**src/rtl/alu_ex_stage.sv**
```systemverilog
// alu_ex_stage
// Execute-stage ALU sitting between the ALU control decoder and the EX/MEM
// boundary. Computes AND/OR/ADD/SUB on two operands and registers the result,
// a zero flag, an illegal-op flag and the destination tag. A valid/ready
// handshake with a one-entry skid buffer lets downstream stall without
// dropping or reordering any accepted operation. A flush input discards all
// held and incoming work (branch mispredict).
//
// Ports:
//   clk         rising-edge clock
//   reset       synchronous, active-high reset
//   in_valid    upstream presents an operation
//   in_ready    stage can accept this cycle (registered, = ~skid_valid)
//   operation   4-bit ALU op code: 0000 AND, 0001 OR, 0010 ADD, 0110 SUB
//   a, b        operands (WIDTH bits)
//   rd_in       destination tag, passed through (RD_W bits)
//   flush       discard all held and incoming work
//   out_valid   result register holds valid data
//   out_ready   downstream accepts this cycle
//   result      registered ALU result
//   zero        registered (result == 0)
//   illegal_op  registered flag: op code was not one of the four legal codes
//   rd_out      registered destination tag

module alu_ex_stage #(
  parameter int WIDTH = 64,
  parameter int RD_W  = 5
) (
  input  logic             clk,
  input  logic             reset,
  input  logic             in_valid,
  output logic             in_ready,
  input  logic [3:0]       operation,
  input  logic [WIDTH-1:0] a,
  input  logic [WIDTH-1:0] b,
  input  logic [RD_W-1:0]  rd_in,
  input  logic             flush,
  output logic             out_valid,
  input  logic             out_ready,
  output logic [WIDTH-1:0] result,
  output logic             zero,
  output logic             illegal_op,
  output logic [RD_W-1:0]  rd_out
);

  localparam logic [3:0] OP_AND = 4'b0000;
  localparam logic [3:0] OP_OR  = 4'b0001;
  localparam logic [3:0] OP_ADD = 4'b0010;
  localparam logic [3:0] OP_SUB = 4'b0110;

  // Skid buffer: holds one accepted op while the main register is stalled.
  logic             skid_valid;
  logic [WIDTH-1:0] skid_result;
  logic             skid_zero;
  logic             skid_illegal;
  logic [RD_W-1:0]  skid_rd;

  logic [WIDTH-1:0] alu_result;
  logic             alu_illegal;
  logic             alu_zero;
  logic             accept;
  logic             main_free;

  // in_ready depends only on registered state, so there is no combinational
  // path from out_ready back to upstream.
  assign in_ready  = ~skid_valid;
  assign accept    = in_valid && in_ready;
  // Main register can take new data when it is empty or draining this cycle.
  assign main_free = !out_valid || out_ready;

  // Combinational ALU on the presented operands. Illegal codes yield 0,
  // which makes zero come out as 1 through the normal zero computation.
  always_comb begin
    alu_result  = '0;
    alu_illegal = 1'b0;
    case (operation)
      OP_AND:  alu_result = a & b;
      OP_OR:   alu_result = a | b;
      OP_ADD:  alu_result = a + b;
      OP_SUB:  alu_result = a - b;
      default: alu_illegal = 1'b1;
    endcase
  end

  assign alu_zero = (alu_result == '0);

  always_ff @(posedge clk) begin
    if (reset) begin
      out_valid    <= 1'b0;
      result       <= '0;
      zero         <= 1'b0;
      illegal_op   <= 1'b0;
      rd_out       <= '0;
      skid_valid   <= 1'b0;
      skid_result  <= '0;
      skid_zero    <= 1'b0;
      skid_illegal <= 1'b0;
      skid_rd      <= '0;
    end else if (flush) begin
      // Payloads keep stale values; the cleared valid bits mask them.
      out_valid  <= 1'b0;
      skid_valid <= 1'b0;
    end else if (main_free) begin
      if (skid_valid) begin
        // Skid entry is older than anything upstream, so it goes first.
        // in_ready was 0 this cycle, so no accept can collide with it.
        out_valid  <= 1'b1;
        result     <= skid_result;
        zero       <= skid_zero;
        illegal_op <= skid_illegal;
        rd_out     <= skid_rd;
        skid_valid <= 1'b0;
      end else if (accept) begin
        out_valid  <= 1'b1;
        result     <= alu_result;
        zero       <= alu_zero;
        illegal_op <= alu_illegal;
        rd_out     <= rd_in;
      end else begin
        out_valid <= 1'b0;
      end
    end else if (accept) begin
      // Main is stalled: park the new op in the skid buffer.
      skid_valid   <= 1'b1;
      skid_result  <= alu_result;
      skid_zero    <= alu_zero;
      skid_illegal <= alu_illegal;
      skid_rd      <= rd_in;
    end
  end

endmodule

```
**config.mk**
```make
export PLATFORM = asap7
export DESIGN_NAME = alu_ex_stage
export DESIGN_NICKNAME = d
export VERILOG_FILES = /design/src/rtl/alu_ex_stage.sv
export SDC_FILE = /design/constraint.sdc
export NUM_CORES = 1
export LEC_CHECK = 0
export BUFFER_PORTS_ARGS = -buffer_cell BUFx2_ASAP7_75t_R
export CAP_MARGIN = 40
export CELL_PAD_IN_SITES_DETAIL_PLACEMENT = 0
export CELL_PAD_IN_SITES_GLOBAL_PLACEMENT = 1
export CORE_MARGIN = 1.2
export CORE_UTILIZATION = 30
export CORNER = BC
export DETAILED_ROUTE_END_ITERATION = 12
export GPL_TIMING_DRIVEN = 1
export MAX_ROUTING_LAYER = M5
export PLACE_DENSITY_LB_ADDON = 0.1
export SKIP_CTS_REPAIR_TIMING = 1
export SYNTH_ARGS = -nofsm -noshare
export SYNTH_HDL_FRONTEND = slang
export SYNTH_SLANG_ARGS = --single-unit
export TNS_END_PERCENT = 100
```
**constraint.sdc**
```tcl
# times in ps, capacitances in fF
create_clock -name clk -period 1530 [get_ports clk]
set_input_delay 153 -clock clk [delete_from_list [all_inputs] [get_ports clk]]
set_output_delay 153 -clock clk [all_outputs]
set_load 2 [all_outputs]
```
==> qor.txt, run 1 <==
DETAILED ROUTING
-------------------------------------------------------------------------------------
Routed WL per cell                                                           3.536 µm
DRC errors left                                                                     0
Routed vias                                                                    23,090
Post-DR vias/cell                                                               8.815
DRT Wirelength                                                                9264 µm
Number of iterations in the first detailed-routing pass                             4
Number of nets with antenna violations after detailed routing                       0
DRC violation total after the first TritonRoute iteration                         639

STA
-------------------------------------------------------------------------------------
Minimum period implied by the final worst setup slack                        847.7 ps
Setup TNS Final                                                                  0 ps
Final number of max-transition violations                                           0
Layout Skew                                                                  4.893 ps
Slew at the pin closest to its max-slew limit                                176.7 ps
Part of the cycle the worst path needs                                         55.41%
Fmax achieved                                                               1.180 GHz
Count of final hold-check violations                                                0
Setup violators final                                                               0
Max transition margin                                                          44.78%
RSZ-0062 raised after global routing                                            false

FLOORPLAN
-------------------------------------------------------------------------------------
Count of standard-cell rows                                                       110
Floorplan die area                                                           1048 µm²
CORE AREA                                                                   888.5 µm²
Die width                                                                    32.37 µm
Count of pins on the block boundary                                               215
Chip height                                                                  32.37 µm
Initial Util                                                                   30.33%

FINISH
-------------------------------------------------------------------------------------
Final Instance Count excl. Fillers                                              2,620
Most frequent standard cell in the layout excluding fill and tap cells   BUFx2_ASAP7_75t_R
Fraction of layout cells with a size suffix above 1                            46.08%
Total number of nets in the final design                                        2,475
Layout Utilization                                                             32.65%
Diodes inserted                                                                     0
Commonest cells after routing, fill and taps aside                       BUFx2_ASAP7_75t_R (214), INVx1_ASAP7_75t_R (200), OA211x2_ASAP7_75t_R (178)
Area growth from synthesis to layout                                           7.634%
Fillcell total                                                                  4,405

POWER AND IR DROP
-------------------------------------------------------------------------------------
Sequential share of power                                                       25.7%
IR drop worst, VDD                                                           1.184 mV
Switching Fraction                                                             33.93%
Int Power                                                                    396.2 µW
Net switching power figure                                                   203.6 µW
Reported leakage power                                                       191.6 nW
Cell area power density                                                   2068 nW/µm²
Total power                                                                  600.0 µW
Clock network power share                                                       33.3%
Combinational share of power                                                    41.0%

PLACEMENT
-------------------------------------------------------------------------------------
Placer's final routability congestion estimate                                 0.6757
Buffers on Ports                                                                  214
Placed Cells incl. Taps                                                         2,587
HPWL after DPL                                                                7310 µm

GRT
-------------------------------------------------------------------------------------
Vias in the first global route                                                 19,930
Largest net degree at the start of global routing                                  84
Global-route wire length before repair                                      13,030 µm
All-layer global routing usage                                                 13.29%
Grt ovf                                                                             0

LOGIC SYNTHESIS
-------------------------------------------------------------------------------------
Top-area cell type share of the netlist area                                   15.58%
Commonest register cell after synthesis                                  DFFHQNx1_ASAP7_75t_R
Yosys Warn Count                                                                    1
Net count after synthesis                                                       2,411
Yosys reg bits                                                                    144
Largest cells by area after synthesis                                    DFFHQNx1_ASAP7_75t_R (16%), OA211x2_ASAP7_75t_R (7.7%), AOI211x1_ASAP7_75t_R (5.8%)
FFs w/ async S/R, synth                                                            0%
Part of the Yosys area used for sequential elements                            15.58%
Unique cell type count in the Yosys netlist                                        45
Mean instance size in the synthesized netlist                              0.1188 µm²
Netlist area before placement                                               269.5 µm²
Number of instances in the synthesized netlist                                  2,268
Dominant cell type by area after synthesis                               DFFHQNx1_ASAP7_75t_R

CRITICAL PATH
-------------------------------------------------------------------------------------
Endpoint arrival time on the critical path                                     893 ps
Crit Reg-Reg Endpoint                                                    skid_result[49]
Startpoint-to-endpoint class of the critical path                        input pin to flip-flop
Max FO, Critical Path                                                              56
Startpoint of the worst-slack reg-to-reg timing path                       skid_valid
Kind of end point of the critical path                                      flip-flop
Required time of the critical path                                            1576 ps
Slack of the worst reg-to-reg path                                            1199 ps
Length in cells of the worst reg-to-reg path                                        6
Startpoint type of the worst setup path                                     input pin

MIN PATH
-------------------------------------------------------------------------------------
HP Start                                                                   result[51]
Path category of the worst min-delay check                               flip-flop to flip-flop
Number of cells traversed by the worst hold path                                    1
Worst Hold Path EP                                                         result[51]

CLOCKING
-------------------------------------------------------------------------------------
Inserted Clock Buffers                                                             17
CTS sink count                                                                    144
Cell at the root of the clock tree                                       BUFx8_ASAP7_75t_R
Number of levels the H-tree was split into                                          4
Clock-pin slew of the registers on the worst-case setup and hold paths          10 ps
Max Root-Sink Buffers                                                               2
CTS tree                                                                         done
Clock latency on the worst-skew pair                                            60 ps

STATUS
-------------------------------------------------------------------------------------
Run status                                                                  completed

RUN
-------------------------------------------------------------------------------------
MaxCap Viol Count                                                                   0

[registers in the layout (all words and copies together), names as in the netlist]
name	count
skid_illegal	1
illegal_op	1
skid_result	64
skid_zero	1
result	64
skid_rd	5
rd_out	5
skid_valid	1
out_valid	1
zero	1
[Yosys cell counts (all sizes together), types with 10 or more instances]
cell type,number
AND2,155
AND3,75
AND4,65
AND5,14
AO21,120
AO22,12
AO221,38
AO31,21
AO32,23
AOI21,19
AOI211,89
AOI22,44
AOI221,11
BUF,190
DFFHQN,144
INV,200
MAJ,105
NAND2,137
NAND3,10
NOR2,58
NOR3,22
OA21,50
OA211,178
OA31,38
OAI21,21
OR2,97
OR3,64
OR4,83
OR5,24
XNOR2,63
XOR2,72
[metal layers]
layer	global-route usage, %	up-vias	routed length, µm
M1	-	8496	-
M2	28.19	13170	4455
M3	18.13	1299	3954
M4	2.173	133	685
M5	1.371	0	169
M6	-	0	0
M7	-	-	0
[metrics by stage]
step / instance area, µm² / hold WS, ps / setup slack [ps]
floorplan: 269.5 / 38.10 / 781.3
global placement: 280.4 / 39.68 / 653.1
detailed placement: 281.9 / 39.73 / 650.0
CTS: 289.4 / 40.46 / 713.6
global route: 290.1 / 41.73 / 680.5
finish: 290.1 / 40.31 / 682.3
[kinds of logic after synthesis]
group                    synth area share (%)
adder cells (fa/ha/maj)                 5.189
AND/OR/NAND/NOR                         28.26
XOR/XNOR                                8.034
AO/OA/AOI/OAI                           34.42
buffers and inverters                   8.511
flip-flops                              15.58
[worst max path at each step]
| stage | from | slack [ps] | endpoint | cells after the start |
|---|---|---|---|---|
| floorplan | operation[3] | 781 | skid_zero | 25 |
| global placement | operation[0] | 653 | skid_zero | 19 |
| detailed placement | operation[0] | 650 | skid_zero | 19 |
| CTS | operation[0] | 714 | skid_zero | 19 |
| global route | operation[0] | 681 | skid_zero | 19 |
| finish | operation[0] | 682 | skid_zero | 19 |
[area by class of cell]
| class | count | area (µm²) | area share [%] |
|---|---|---|---|
| Tap cell | 276 | 8.048 | 2.775 |
| Clock buffer | 21 | 6.648 | 2.292 |
| Multi-Input combinational cell | 1734 | 204.6 | 70.55 |
| Sequential cell | 144 | 42.01 | 14.48 |
| Timing Repair Buffer | 235 | 19.13 | 6.595 |
| Clock inverter | 10 | 0.8456 | 0.2915 |
| Inverter | 200 | 8.748 | 3.016 |
[power by group through the flow]
stage | logic [mW] | clock network, mW | registers (mW)
floorplan | 0.200 | 0 | 0.157
global placement | 0.245 | 0 | 0.158
detailed placement | 0.245 | 0 | 0.158
CTS | 0.245 | 0.203 | 0.154
global route | 0.256 | 0.207 | 0.154
finish | 0.246 | 0.200 | 0.154
[worst max-delay path, cell delays in order]
cell and delay [ps]:
BUFx2_ASAP7_75t_R 27, OR2x2_ASAP7_75t_R 62, OR3x2_ASAP7_75t_R 85, BUFx3_ASAP7_75t_R 59
OA211x2_ASAP7_75t_R 63, OR4x1_ASAP7_75t_R 37, XOR2x2_ASAP7_75t_R 37, AND5x1_ASAP7_75t_R 38
AND3x1_ASAP7_75t_R 28, AO221x1_ASAP7_75t_R 26, INVx1_ASAP7_75t_R 14, NAND3x1_ASAP7_75t_R 14
AO21x1_ASAP7_75t_R 21, AND5x1_ASAP7_75t_R 31, AND5x1_ASAP7_75t_R 30, AND5x1_ASAP7_75t_R 31
AND5x1_ASAP7_75t_R 31, AND4x1_ASAP7_75t_R 24, AO33x2_ASAP7_75t_R 21
Power figures use the tool's default switching activity.
==> run 2: changes to the inputs <==
- ABC_AREA: default -> 1
- clock period: 1530 -> 860 ps (I/O delays scaled with it)
==> qor.txt, run 2 <==
STATUS
-------------------------------------------------------------------------------------
Run status                                                                  completed   unchanged

POWER AND IR DROP
-------------------------------------------------------------------------------------
Switching Fraction                                                             39.10%   was 33.93%
Net switching power figure                                                   424.2 µW   was 203.6 µW
Combinational share of power                                                    41.1%   was 41.0%
Cell area power density                                                   3189 nW/µm²   was 2068 nW/µm²
IR drop worst, VDD                                                           2.317 mV   was 1.184 mV
Int Power                                                                    660.5 µW   was 396.2 µW
Reported leakage power                                                       209.8 nW   was 191.6 nW
Sequential share of power                                                       24.4%   was 25.7%
Clock network power share                                                       34.5%   was 33.3%

DETAILED ROUTING
-------------------------------------------------------------------------------------
Routed vias                                                                    25,480   was 23,090
Routed WL per cell                                                           2.938 µm   was 3.536 µm
Number of iterations in the first detailed-routing pass                             4   unchanged
DRC errors left                                                                     0   unchanged
DRT Wirelength                                                              10,250 µm   was 9264 µm
Post-DR vias/cell                                                               7.302   was 8.815
Number of nets with antenna violations after detailed routing                       0   unchanged
DRC violation total after the first TritonRoute iteration                         263   was 639

LOGIC SYNTHESIS
-------------------------------------------------------------------------------------
Number of instances in the synthesized netlist                                  3,066   was 2,268
FFs w/ async S/R, synth                                                            0%   unchanged
Part of the Yosys area used for sequential elements                            13.36%   was 15.58%
Yosys reg bits                                                                    144   unchanged
Dominant cell type by area after synthesis                               AOI21x1_ASAP7_75t_R   was DFFHQNx1_ASAP7_75t_R
Unique cell type count in the Yosys netlist                                        40   was 45
Most common cell in the netlist                                          INVx1_ASAP7_75t_R   unchanged
Mean instance size in the synthesized netlist                              0.1025 µm²   was 0.1188 µm²
Net count after synthesis                                                       3,209   was 2,411
Largest cells by area after synthesis                                    AOI21x1_ASAP7_75t_R (15%), DFFHQNx1_ASAP7_75t_R (13%), NAND2x1_ASAP7_75t_R (13%)   was DFFHQNx1_ASAP7_75t_R (16%), OA211x2_ASAP7_75t_R (7.7%), AOI211x1_ASAP7_75t_R (5.8%)
Netlist area before placement                                               314.3 µm²   was 269.5 µm²
Yosys Warn Count                                                                    1   unchanged
Commonest cells post-synth                                               INVx1_ASAP7_75t_R (496), NAND2x1_ASAP7_75t_R (478), NOR2x1_ASAP7_75t_R (415)   was INVx1_ASAP7_75t_R (200), BUFx2_ASAP7_75t_R (181), OA211x2_ASAP7_75t_R (178)
Commonest register cell after synthesis                                  DFFHQNx1_ASAP7_75t_R   unchanged
Top-area cell type share of the netlist area                                   14.62%   was 15.58%

FINISH
-------------------------------------------------------------------------------------
Largest registers                                                        result x64, skid_result x64   unchanged
Most frequent standard cell in the layout excluding fill and tap cells   INVx1_ASAP7_75t_R   was BUFx2_ASAP7_75t_R
Diodes inserted                                                                     0   unchanged
Fraction of layout cells with a size suffix above 1                            20.15%   was 46.08%
Area growth from synthesis to layout                                           8.239%   was 7.634%
Commonest cells after routing, fill and taps aside                       INVx1_ASAP7_75t_R (493), NAND2x1_ASAP7_75t_R (478), NOR2x1_ASAP7_75t_R (413)   was BUFx2_ASAP7_75t_R (214), INVx1_ASAP7_75t_R (200), OA211x2_ASAP7_75t_R (178)
Layout Utilization                                                             32.79%   was 32.65%
Total number of nets in the final design                                        3,321   was 2,475

CRITICAL PATH
-------------------------------------------------------------------------------------
Kind of end point of the critical path                                      flip-flop   unchanged
Worst setup endpoint                                                             zero   was skid_zero
Endpoint arrival time on the critical path                                     629 ps   was 893 ps
Max FO, Critical Path                                                              34   was 56
Startpoint type of the worst setup path                                     input pin   unchanged
First element of the critical path                                       operation[2]   was operation[0]
Crit Reg-Reg Endpoint                                                      result[12]   was skid_result[49]
Startpoint-to-endpoint class of the critical path                        input pin to flip-flop   unchanged
Length in cells of the worst reg-to-reg path                                       10   was 6
Required time of the critical path                                             905 ps   was 1576 ps
Startpoint of the worst-slack reg-to-reg timing path                       skid_valid   unchanged
Slack of the worst reg-to-reg path                                             374 ps   was 1199 ps

PLACEMENT
-------------------------------------------------------------------------------------
Buffers on Ports                                                                  214   unchanged
HPWL after DPL                                                                8927 µm   was 7310 µm
Placer's final routability congestion estimate                                 0.6397   was 0.6757

FLOORPLAN
-------------------------------------------------------------------------------------
Initial Util                                                                   30.29%   was 30.33%
Die width                                                                    34.77 µm   was 32.37 µm
CORE AREA                                                                    1038 µm²   was 888.5 µm²
Count of pins on the block boundary                                               215   unchanged
Chip height                                                                  34.77 µm   was 32.37 µm
Count of standard-cell rows                                                       119   was 110
Floorplan die area                                                           1209 µm²   was 1048 µm²

STA
-------------------------------------------------------------------------------------
Fmax achieved                                                               1.712 GHz
Layout Skew                                                                  5.140 ps   was 4.893 ps
Count of final hold-check violations                                                0   unchanged
Part of the cycle the worst path needs                                         67.91%
Final number of max-transition violations                                           0   unchanged
Max transition margin                                                          42.35%   was 44.78%
Slew at the pin closest to its max-slew limit                                184.5 ps   was 176.7 ps
Minimum period implied by the final worst setup slack                        584.0 ps
Setup TNS Final                                                                  0 ps   unchanged
Setup violators final                                                               0   unchanged
RSZ-0062 raised after global routing                                            false   unchanged

GRT
-------------------------------------------------------------------------------------
Grt ovf                                                                             0   unchanged
Vias in the first global route                                                 22,700   was 19,930
Global-route wire length before repair                                      14,610 µm   was 13,030 µm
Largest net degree at the start of global routing                                  50   was 84
All-layer global routing usage                                                 13.10%   was 13.29%

CLOCKING
-------------------------------------------------------------------------------------
Inserted Clock Buffers                                                             17   unchanged
Max Root-Sink Buffers                                                               2   unchanged
Clock-pin slew of the registers on the worst-case setup and hold paths          10 ps   about the same
Clock latency on the worst-skew pair                                            60 ps   about the same
CTS tree                                                                         done   unchanged
Cell at the root of the clock tree                                       BUFx8_ASAP7_75t_R   unchanged
Number of levels the H-tree was split into                                          4   unchanged
CTS sink count                                                                    144   unchanged

MIN PATH
-------------------------------------------------------------------------------------
Path category of the worst min-delay check                               flip-flop to flip-flop   unchanged

RUN
-------------------------------------------------------------------------------------
MaxCap Viol Count                                                                   0   unchanged

run 2: changes by cell type after synthesis, moves of 69 or more:
cell,previous run,this run
OAI21x1_ASAP7_75t_R,21,330
INVx1_ASAP7_75t_R,200,496
AOI21x1_ASAP7_75t_R,19,394
OA211x2_ASAP7_75t_R,178,36
OR2x2_ASAP7_75t_R,97,8
NOR2x1_ASAP7_75t_R,58,415
NAND2x1_ASAP7_75t_R,137,478
AO21x1_ASAP7_75t_R,120,189
AOI211x1_ASAP7_75t_R,89,1
OR4x1_ASAP7_75t_R,81,2
run 2: cell type report:
class                           instances  area [µm²]
Clock buffer                           25       7.319
Clock inverter                          7      0.6561
Fill cell                            5425       697.4
Inverter                              509       22.54
Multi-Input combinational cell       2268       238.6
Sequential cell                       144       42.01
Tap cell                              298       8.690
Timing Repair Buffer                  238       20.34
run 2: metal layers:
layer / global-route usage, % / wire length, µm / up-vias
M1: - / - / 9964
M2: 27.45 / 4960 / 14380
M3: 18.71 / 4538 / 1028
M4: 1.605 / 615 / 108
M5: 1.174 / 136 / 0
M6: - / 0 / 0
M7: - / 0 / -
run 2: cells by family after synthesis:
group,after synthesis,synth area share (%)
adder cells (fa/ha/maj),68,2.862
AND/OR/NAND/NOR,1172,35.84
buffers and inverters,654,10.75
AO/OA/AOI/OAI,971,34.27
flip-flops,144,13.36
XOR/XNOR,57,2.913
run 2: power groups by stage:
| stage | logic [mW] | registers (mW) | clock network, mW |
|---|---|---|---|
| after floorplan | 0.366 | 0.272 | 0 |
| after global placement | 0.443 | 0.272 | 0 |
| after detailed placement | 0.447 | 0.272 | 0 |
| after CTS | 0.447 | 0.265 | 0.381 |
| after global routing | 0.468 | 0.265 | 0.389 |
| final | 0.446 | 0.265 | 0.375 |
run 2: worst min path at each step:
stage,start,cells past startpoint,to,slack [ps]
after floorplan,skid_result[13],2,skid_result[13],43
after global placement,skid_result[26],2,skid_result[26],44
after detailed placement,skid_result[17],2,skid_result[17],44
after CTS,rd_in[1],2,skid_rd[1],43
after global routing,rd_in[2],2,skid_rd[2],45
final,skid_result[17],2,skid_result[17],45
run 2: through the flow:
stage	area (µm²)	cells	worst slack, ps	power [mW]	hold slack [ps]
final	340.2	3489	276.0	1.085	44.89
after global routing	340.2	3489	252.8	1.122	44.93
after CTS	340.2	3489	284.7	1.094	43.16
after detailed placement	332.2	3457	220.2	0.7193	44.20
after global placement	328.7	3445	224.3	0.7158	44.25
after floorplan	314.3	3066	377.8	0.6374	43.24
run 2: critical path, stage by stage:
cell and delay (ps):
BUFx2_ASAP7_75t_R 17, INVx1_ASAP7_75t_R 12, NOR2x1_ASAP7_75t_R 13, NAND2x2_ASAP7_75t_R 59, OAI21x1_ASAP7_75t_R 90, NAND3x2_ASAP7_75t_R 54
NAND2x1_ASAP7_75t_R 17, INVx1_ASAP7_75t_R 11, OAI21x1_ASAP7_75t_R 11, NAND2x1_ASAP7_75t_R 26, NOR2x2_ASAP7_75t_R 19, NAND2x2_ASAP7_75t_R 17
NOR2x2_ASAP7_75t_R 14, AND2x2_ASAP7_75t_R 21, INVx1_ASAP7_75t_R 7, NOR2x1_ASAP7_75t_R 13, NOR2x1_ASAP7_75t_R 11, AOI21x1_ASAP7_75t_R 8
AOI21x1_ASAP7_75t_R 23, NAND2x1_ASAP7_75t_R 11, NOR2x1_ASAP7_75t_R 11, NAND3x1_ASAP7_75t_R 12, OAI21x1_ASAP7_75t_R 13, NAND2x1_ASAP7_75t_R 10
AOI21x1_ASAP7_75t_R 9
==> run 3: changes to the inputs <==
- ABC_AREA: 1 -> 0
- clock period: 860 -> 490 ps (I/O delays scaled with it)
==> qor.txt, run 3 (synthesis gave the netlist of run 1 again) <==
GRT
-------------------------------------------------------------------------------------
Vias in the first global route                                                 21,940   was 22,700
All-layer global routing usage                                                 13.69%   was 13.10%
Global-route wire length before repair                                      13,590 µm   was 14,610 µm
Largest net degree at the start of global routing                                  83   was 50
Grt ovf                                                                             0   unchanged

FINISH
-------------------------------------------------------------------------------------
Largest registers                                                        result x64, skid_result x64   unchanged
Diodes inserted                                                                     0   unchanged
Area taken by flip-flops and latches                                        42.01 µm²   unchanged
Most frequent standard cell in the layout excluding fill and tap cells   BUFx3_ASAP7_75t_R   was INVx1_ASAP7_75t_R
Total number of nets in the final design                                        2,972   was 3,321
Fraction of layout cells with a size suffix above 1                            56.11%   was 20.15%
Final Instance Count excl. Fillers                                              3,117   was 3,489
Area growth from synthesis to layout                                           24.63%   was 8.239%
Multi-input combinational cell area                                         205.0 µm²   was 238.6 µm²
Fillcell total                                                                  4,585   was 5,425
Commonest cells after routing, fill and taps aside                       BUFx3_ASAP7_75t_R (481), BUFx2_ASAP7_75t_R (210), INVx1_ASAP7_75t_R (199)   was INVx1_ASAP7_75t_R (493), NAND2x1_ASAP7_75t_R (478), NOR2x1_ASAP7_75t_R (413)

STA
-------------------------------------------------------------------------------------
Min setup slack post-route                                                  -10.50 ps   was 276.0 ps
Max transition margin                                                         -13.69%   was 42.35%
Minimum hold slack                                                           12.12 ps   was 44.89 ps
Final number of max-transition violations                                          34   was 0
Part of the cycle the worst path needs                                         102.1%
Count of final hold-check violations                                                0   unchanged
Minimum period implied by the final worst setup slack                        500.5 ps
Fmax achieved                                                               1.998 GHz
Layout Skew                                                                  4.454 ps   was 5.140 ps
Setup TNS Final                                                             -17.66 ps   was 0 ps
Setup violators final                                                               2   was 0
RSZ-0062 raised after global routing                                             true   was false
Slew at the pin closest to its max-slew limit                                363.8 ps   was 184.5 ps

FLOORPLAN
-------------------------------------------------------------------------------------
Count of standard-cell rows                                                       110   was 119
Floorplan die area                                                           1048 µm²   was 1209 µm²
CORE AREA                                                                   888.5 µm²   was 1038 µm²
Count of pins on the block boundary                                               215   unchanged
Chip height                                                                  32.37 µm   was 34.77 µm
Initial Util                                                                   30.33%   was 30.29%
Die width                                                                    32.37 µm   was 34.77 µm

DETAILED ROUTING
-------------------------------------------------------------------------------------
Number of iterations in the first detailed-routing pass                             4   unchanged
Post-DR vias/cell                                                               8.064   was 7.302
Number of nets with antenna violations after detailed routing                       0   unchanged
Routed vias                                                                    25,140   was 25,480
DRC errors left                                                                     0   unchanged
M2 layer wirelength in the final routing                                      4547 µm   was 4960 µm
DRT Wirelength                                                                9540 µm   was 10,250 µm
Routed wire length on M4                                                       635 µm   was 615 µm
DRC violation total after the first TritonRoute iteration                         486   was 263
M3 WL                                                                         4159 µm   was 4538 µm
Routed WL per cell                                                           3.061 µm   was 2.938 µm

POWER AND IR DROP
-------------------------------------------------------------------------------------
Reported leakage power                                                       240.8 nW   was 209.8 nW
Cell area power density                                                   6087 nW/µm²   was 3189 nW/µm²
Total power                                                                  2.044 mW   was 1.085 mW
IR drop worst, VDD                                                           3.888 mV   was 2.317 mV

CLOCKING
-------------------------------------------------------------------------------------
Max Root-Sink Buffers                                                               2   unchanged
Number of levels the H-tree was split into                                          4   unchanged
Cell at the root of the clock tree                                       BUFx8_ASAP7_75t_R   unchanged
CTS sink count                                                                    144   unchanged
Clock latency on the worst-skew pair                                            59 ps   was 60 ps
CTS tree                                                                         done   unchanged
Clock-pin slew of the registers on the worst-case setup and hold paths          10 ps   about the same
Inserted Clock Buffers                                                             17   unchanged

CRITICAL PATH
-------------------------------------------------------------------------------------
Startpoint type of the worst setup path                                     input pin   unchanged
Endpoint arrival time on the critical path                                     545 ps   was 629 ps
Required time of the critical path                                             534 ps   was 905 ps
Kind of end point of the critical path                                      flip-flop   unchanged
Startpoint-to-endpoint class of the critical path                        input pin to flip-flop   unchanged
Slack of the worst reg-to-reg path                                             193 ps   was 374 ps
Max FO, Critical Path                                                               7   was 34

PLACEMENT
-------------------------------------------------------------------------------------
HPWL after DPL                                                                7791 µm   was 8927 µm
Placed Cells incl. Taps                                                         3,063   was 3,457
Buffers on Ports                                                                  214   unchanged
Dpl ws                                                                      -80.41 ps   was 220.2 ps
Placer's final routability congestion estimate                                 0.6725   was 0.6397

RUN
-------------------------------------------------------------------------------------
MaxCap Viol Count                                                                   0   unchanged

STATUS
-------------------------------------------------------------------------------------
Violated checks                                                          max-slew violations, negative setup slack
Run status                                                               finished with violations   was completed

MIN PATH
-------------------------------------------------------------------------------------
Path category of the worst min-delay check                               input pin to flip-flop   was flip-flop to flip-flop

## run 3: cell count changes in the layout (fill, tap and decap cells not counted), moves of 75 or more
cell                  previous run  this run
OR4x1_ASAP7_75t_R                2        77
OAI21x1_ASAP7_75t_R            330        21
OR2x2_ASAP7_75t_R                8        97
AOI21x1_ASAP7_75t_R            394        19
NOR2x1_ASAP7_75t_R             413        57
NAND2x1_ASAP7_75t_R            478       137
BUFx3_ASAP7_75t_R               10       481
INVx1_ASAP7_75t_R              493       199
OA211x2_ASAP7_75t_R             36       178
AOI211x1_ASAP7_75t_R             1        89
## run 3: critical path: stages
cell	delay, ps
BUFx6f_ASAP7_75t_R	10
OR5x1_ASAP7_75t_R	40
OR4x2_ASAP7_75t_R	47
BUFx6f_ASAP7_75t_R	21
AOI221x1_ASAP7_75t_R	24
XOR2x2_ASAP7_75t_R	34
AND2x2_ASAP7_75t_R	23
AND3x1_ASAP7_75t_R	25
AND4x1_ASAP7_75t_R	27
AO211x2_ASAP7_75t_R	23
AO221x1_ASAP7_75t_R	28
XOR2x2_ASAP7_75t_R	24
AOI22x1_ASAP7_75t_R	13
AND3x1_ASAP7_75t_R	20
AND4x1_ASAP7_75t_R	24
AND5x1_ASAP7_75t_R	30
AND5x1_ASAP7_75t_R	27
AND4x1_ASAP7_75t_R	24
AO33x2_ASAP7_75t_R	21
## run 3: report_power, final
part | internal, mW | leakage, nW | switching, mW
clock | 0.422 | 7.63 | 0.217
combinational | 0.490 | 210 | 0.434
sequential | 0.469 | 23.6 | 0.0120
## run 3: layer usage
metal	up-vias	global-route usage [%]	share of wire, %
M1	9490	-	-
M2	14220	28.67	48
M3	1273	19.28	44
M4	151	1.817	6.7
M5	0	1.443	2.1
M6	0	-	0
M7	-	-	0
## run 3: area by class of cell
| cell class | count | share of cell area (%) |
|---|---|---|
| timing repair buffer | 732 | 19.14 |
| clock buffer | 22 | 2.075 |
| clock inverter | 9 | 0.2301 |
| multi-input combinational | 1734 | 61.05 |
| inverter | 200 | 2.609 |
| sequential | 144 | 12.51 |
| tap | 276 | 2.396 |
## run 3: path summary, 6_finish.rpt
check	startpoint	end	cells after the start
setup / recovery	b[0]	skid_zero	19
hold / removal	rd_in[1]	skid_rd[1]	2
setup reg to reg	skid_valid	skid_result[54]	5
hold reg to reg	skid_result[55]	skid_result[55]	1
## run 3: through the flow
stage	util, %	area (µm²)
floorplan	-	270.1
global placement	36.43	323.7
detailed placement	36.53	324.6
CTS	37.40	332.3
global route	37.80	335.9
finish	37.80	335.9
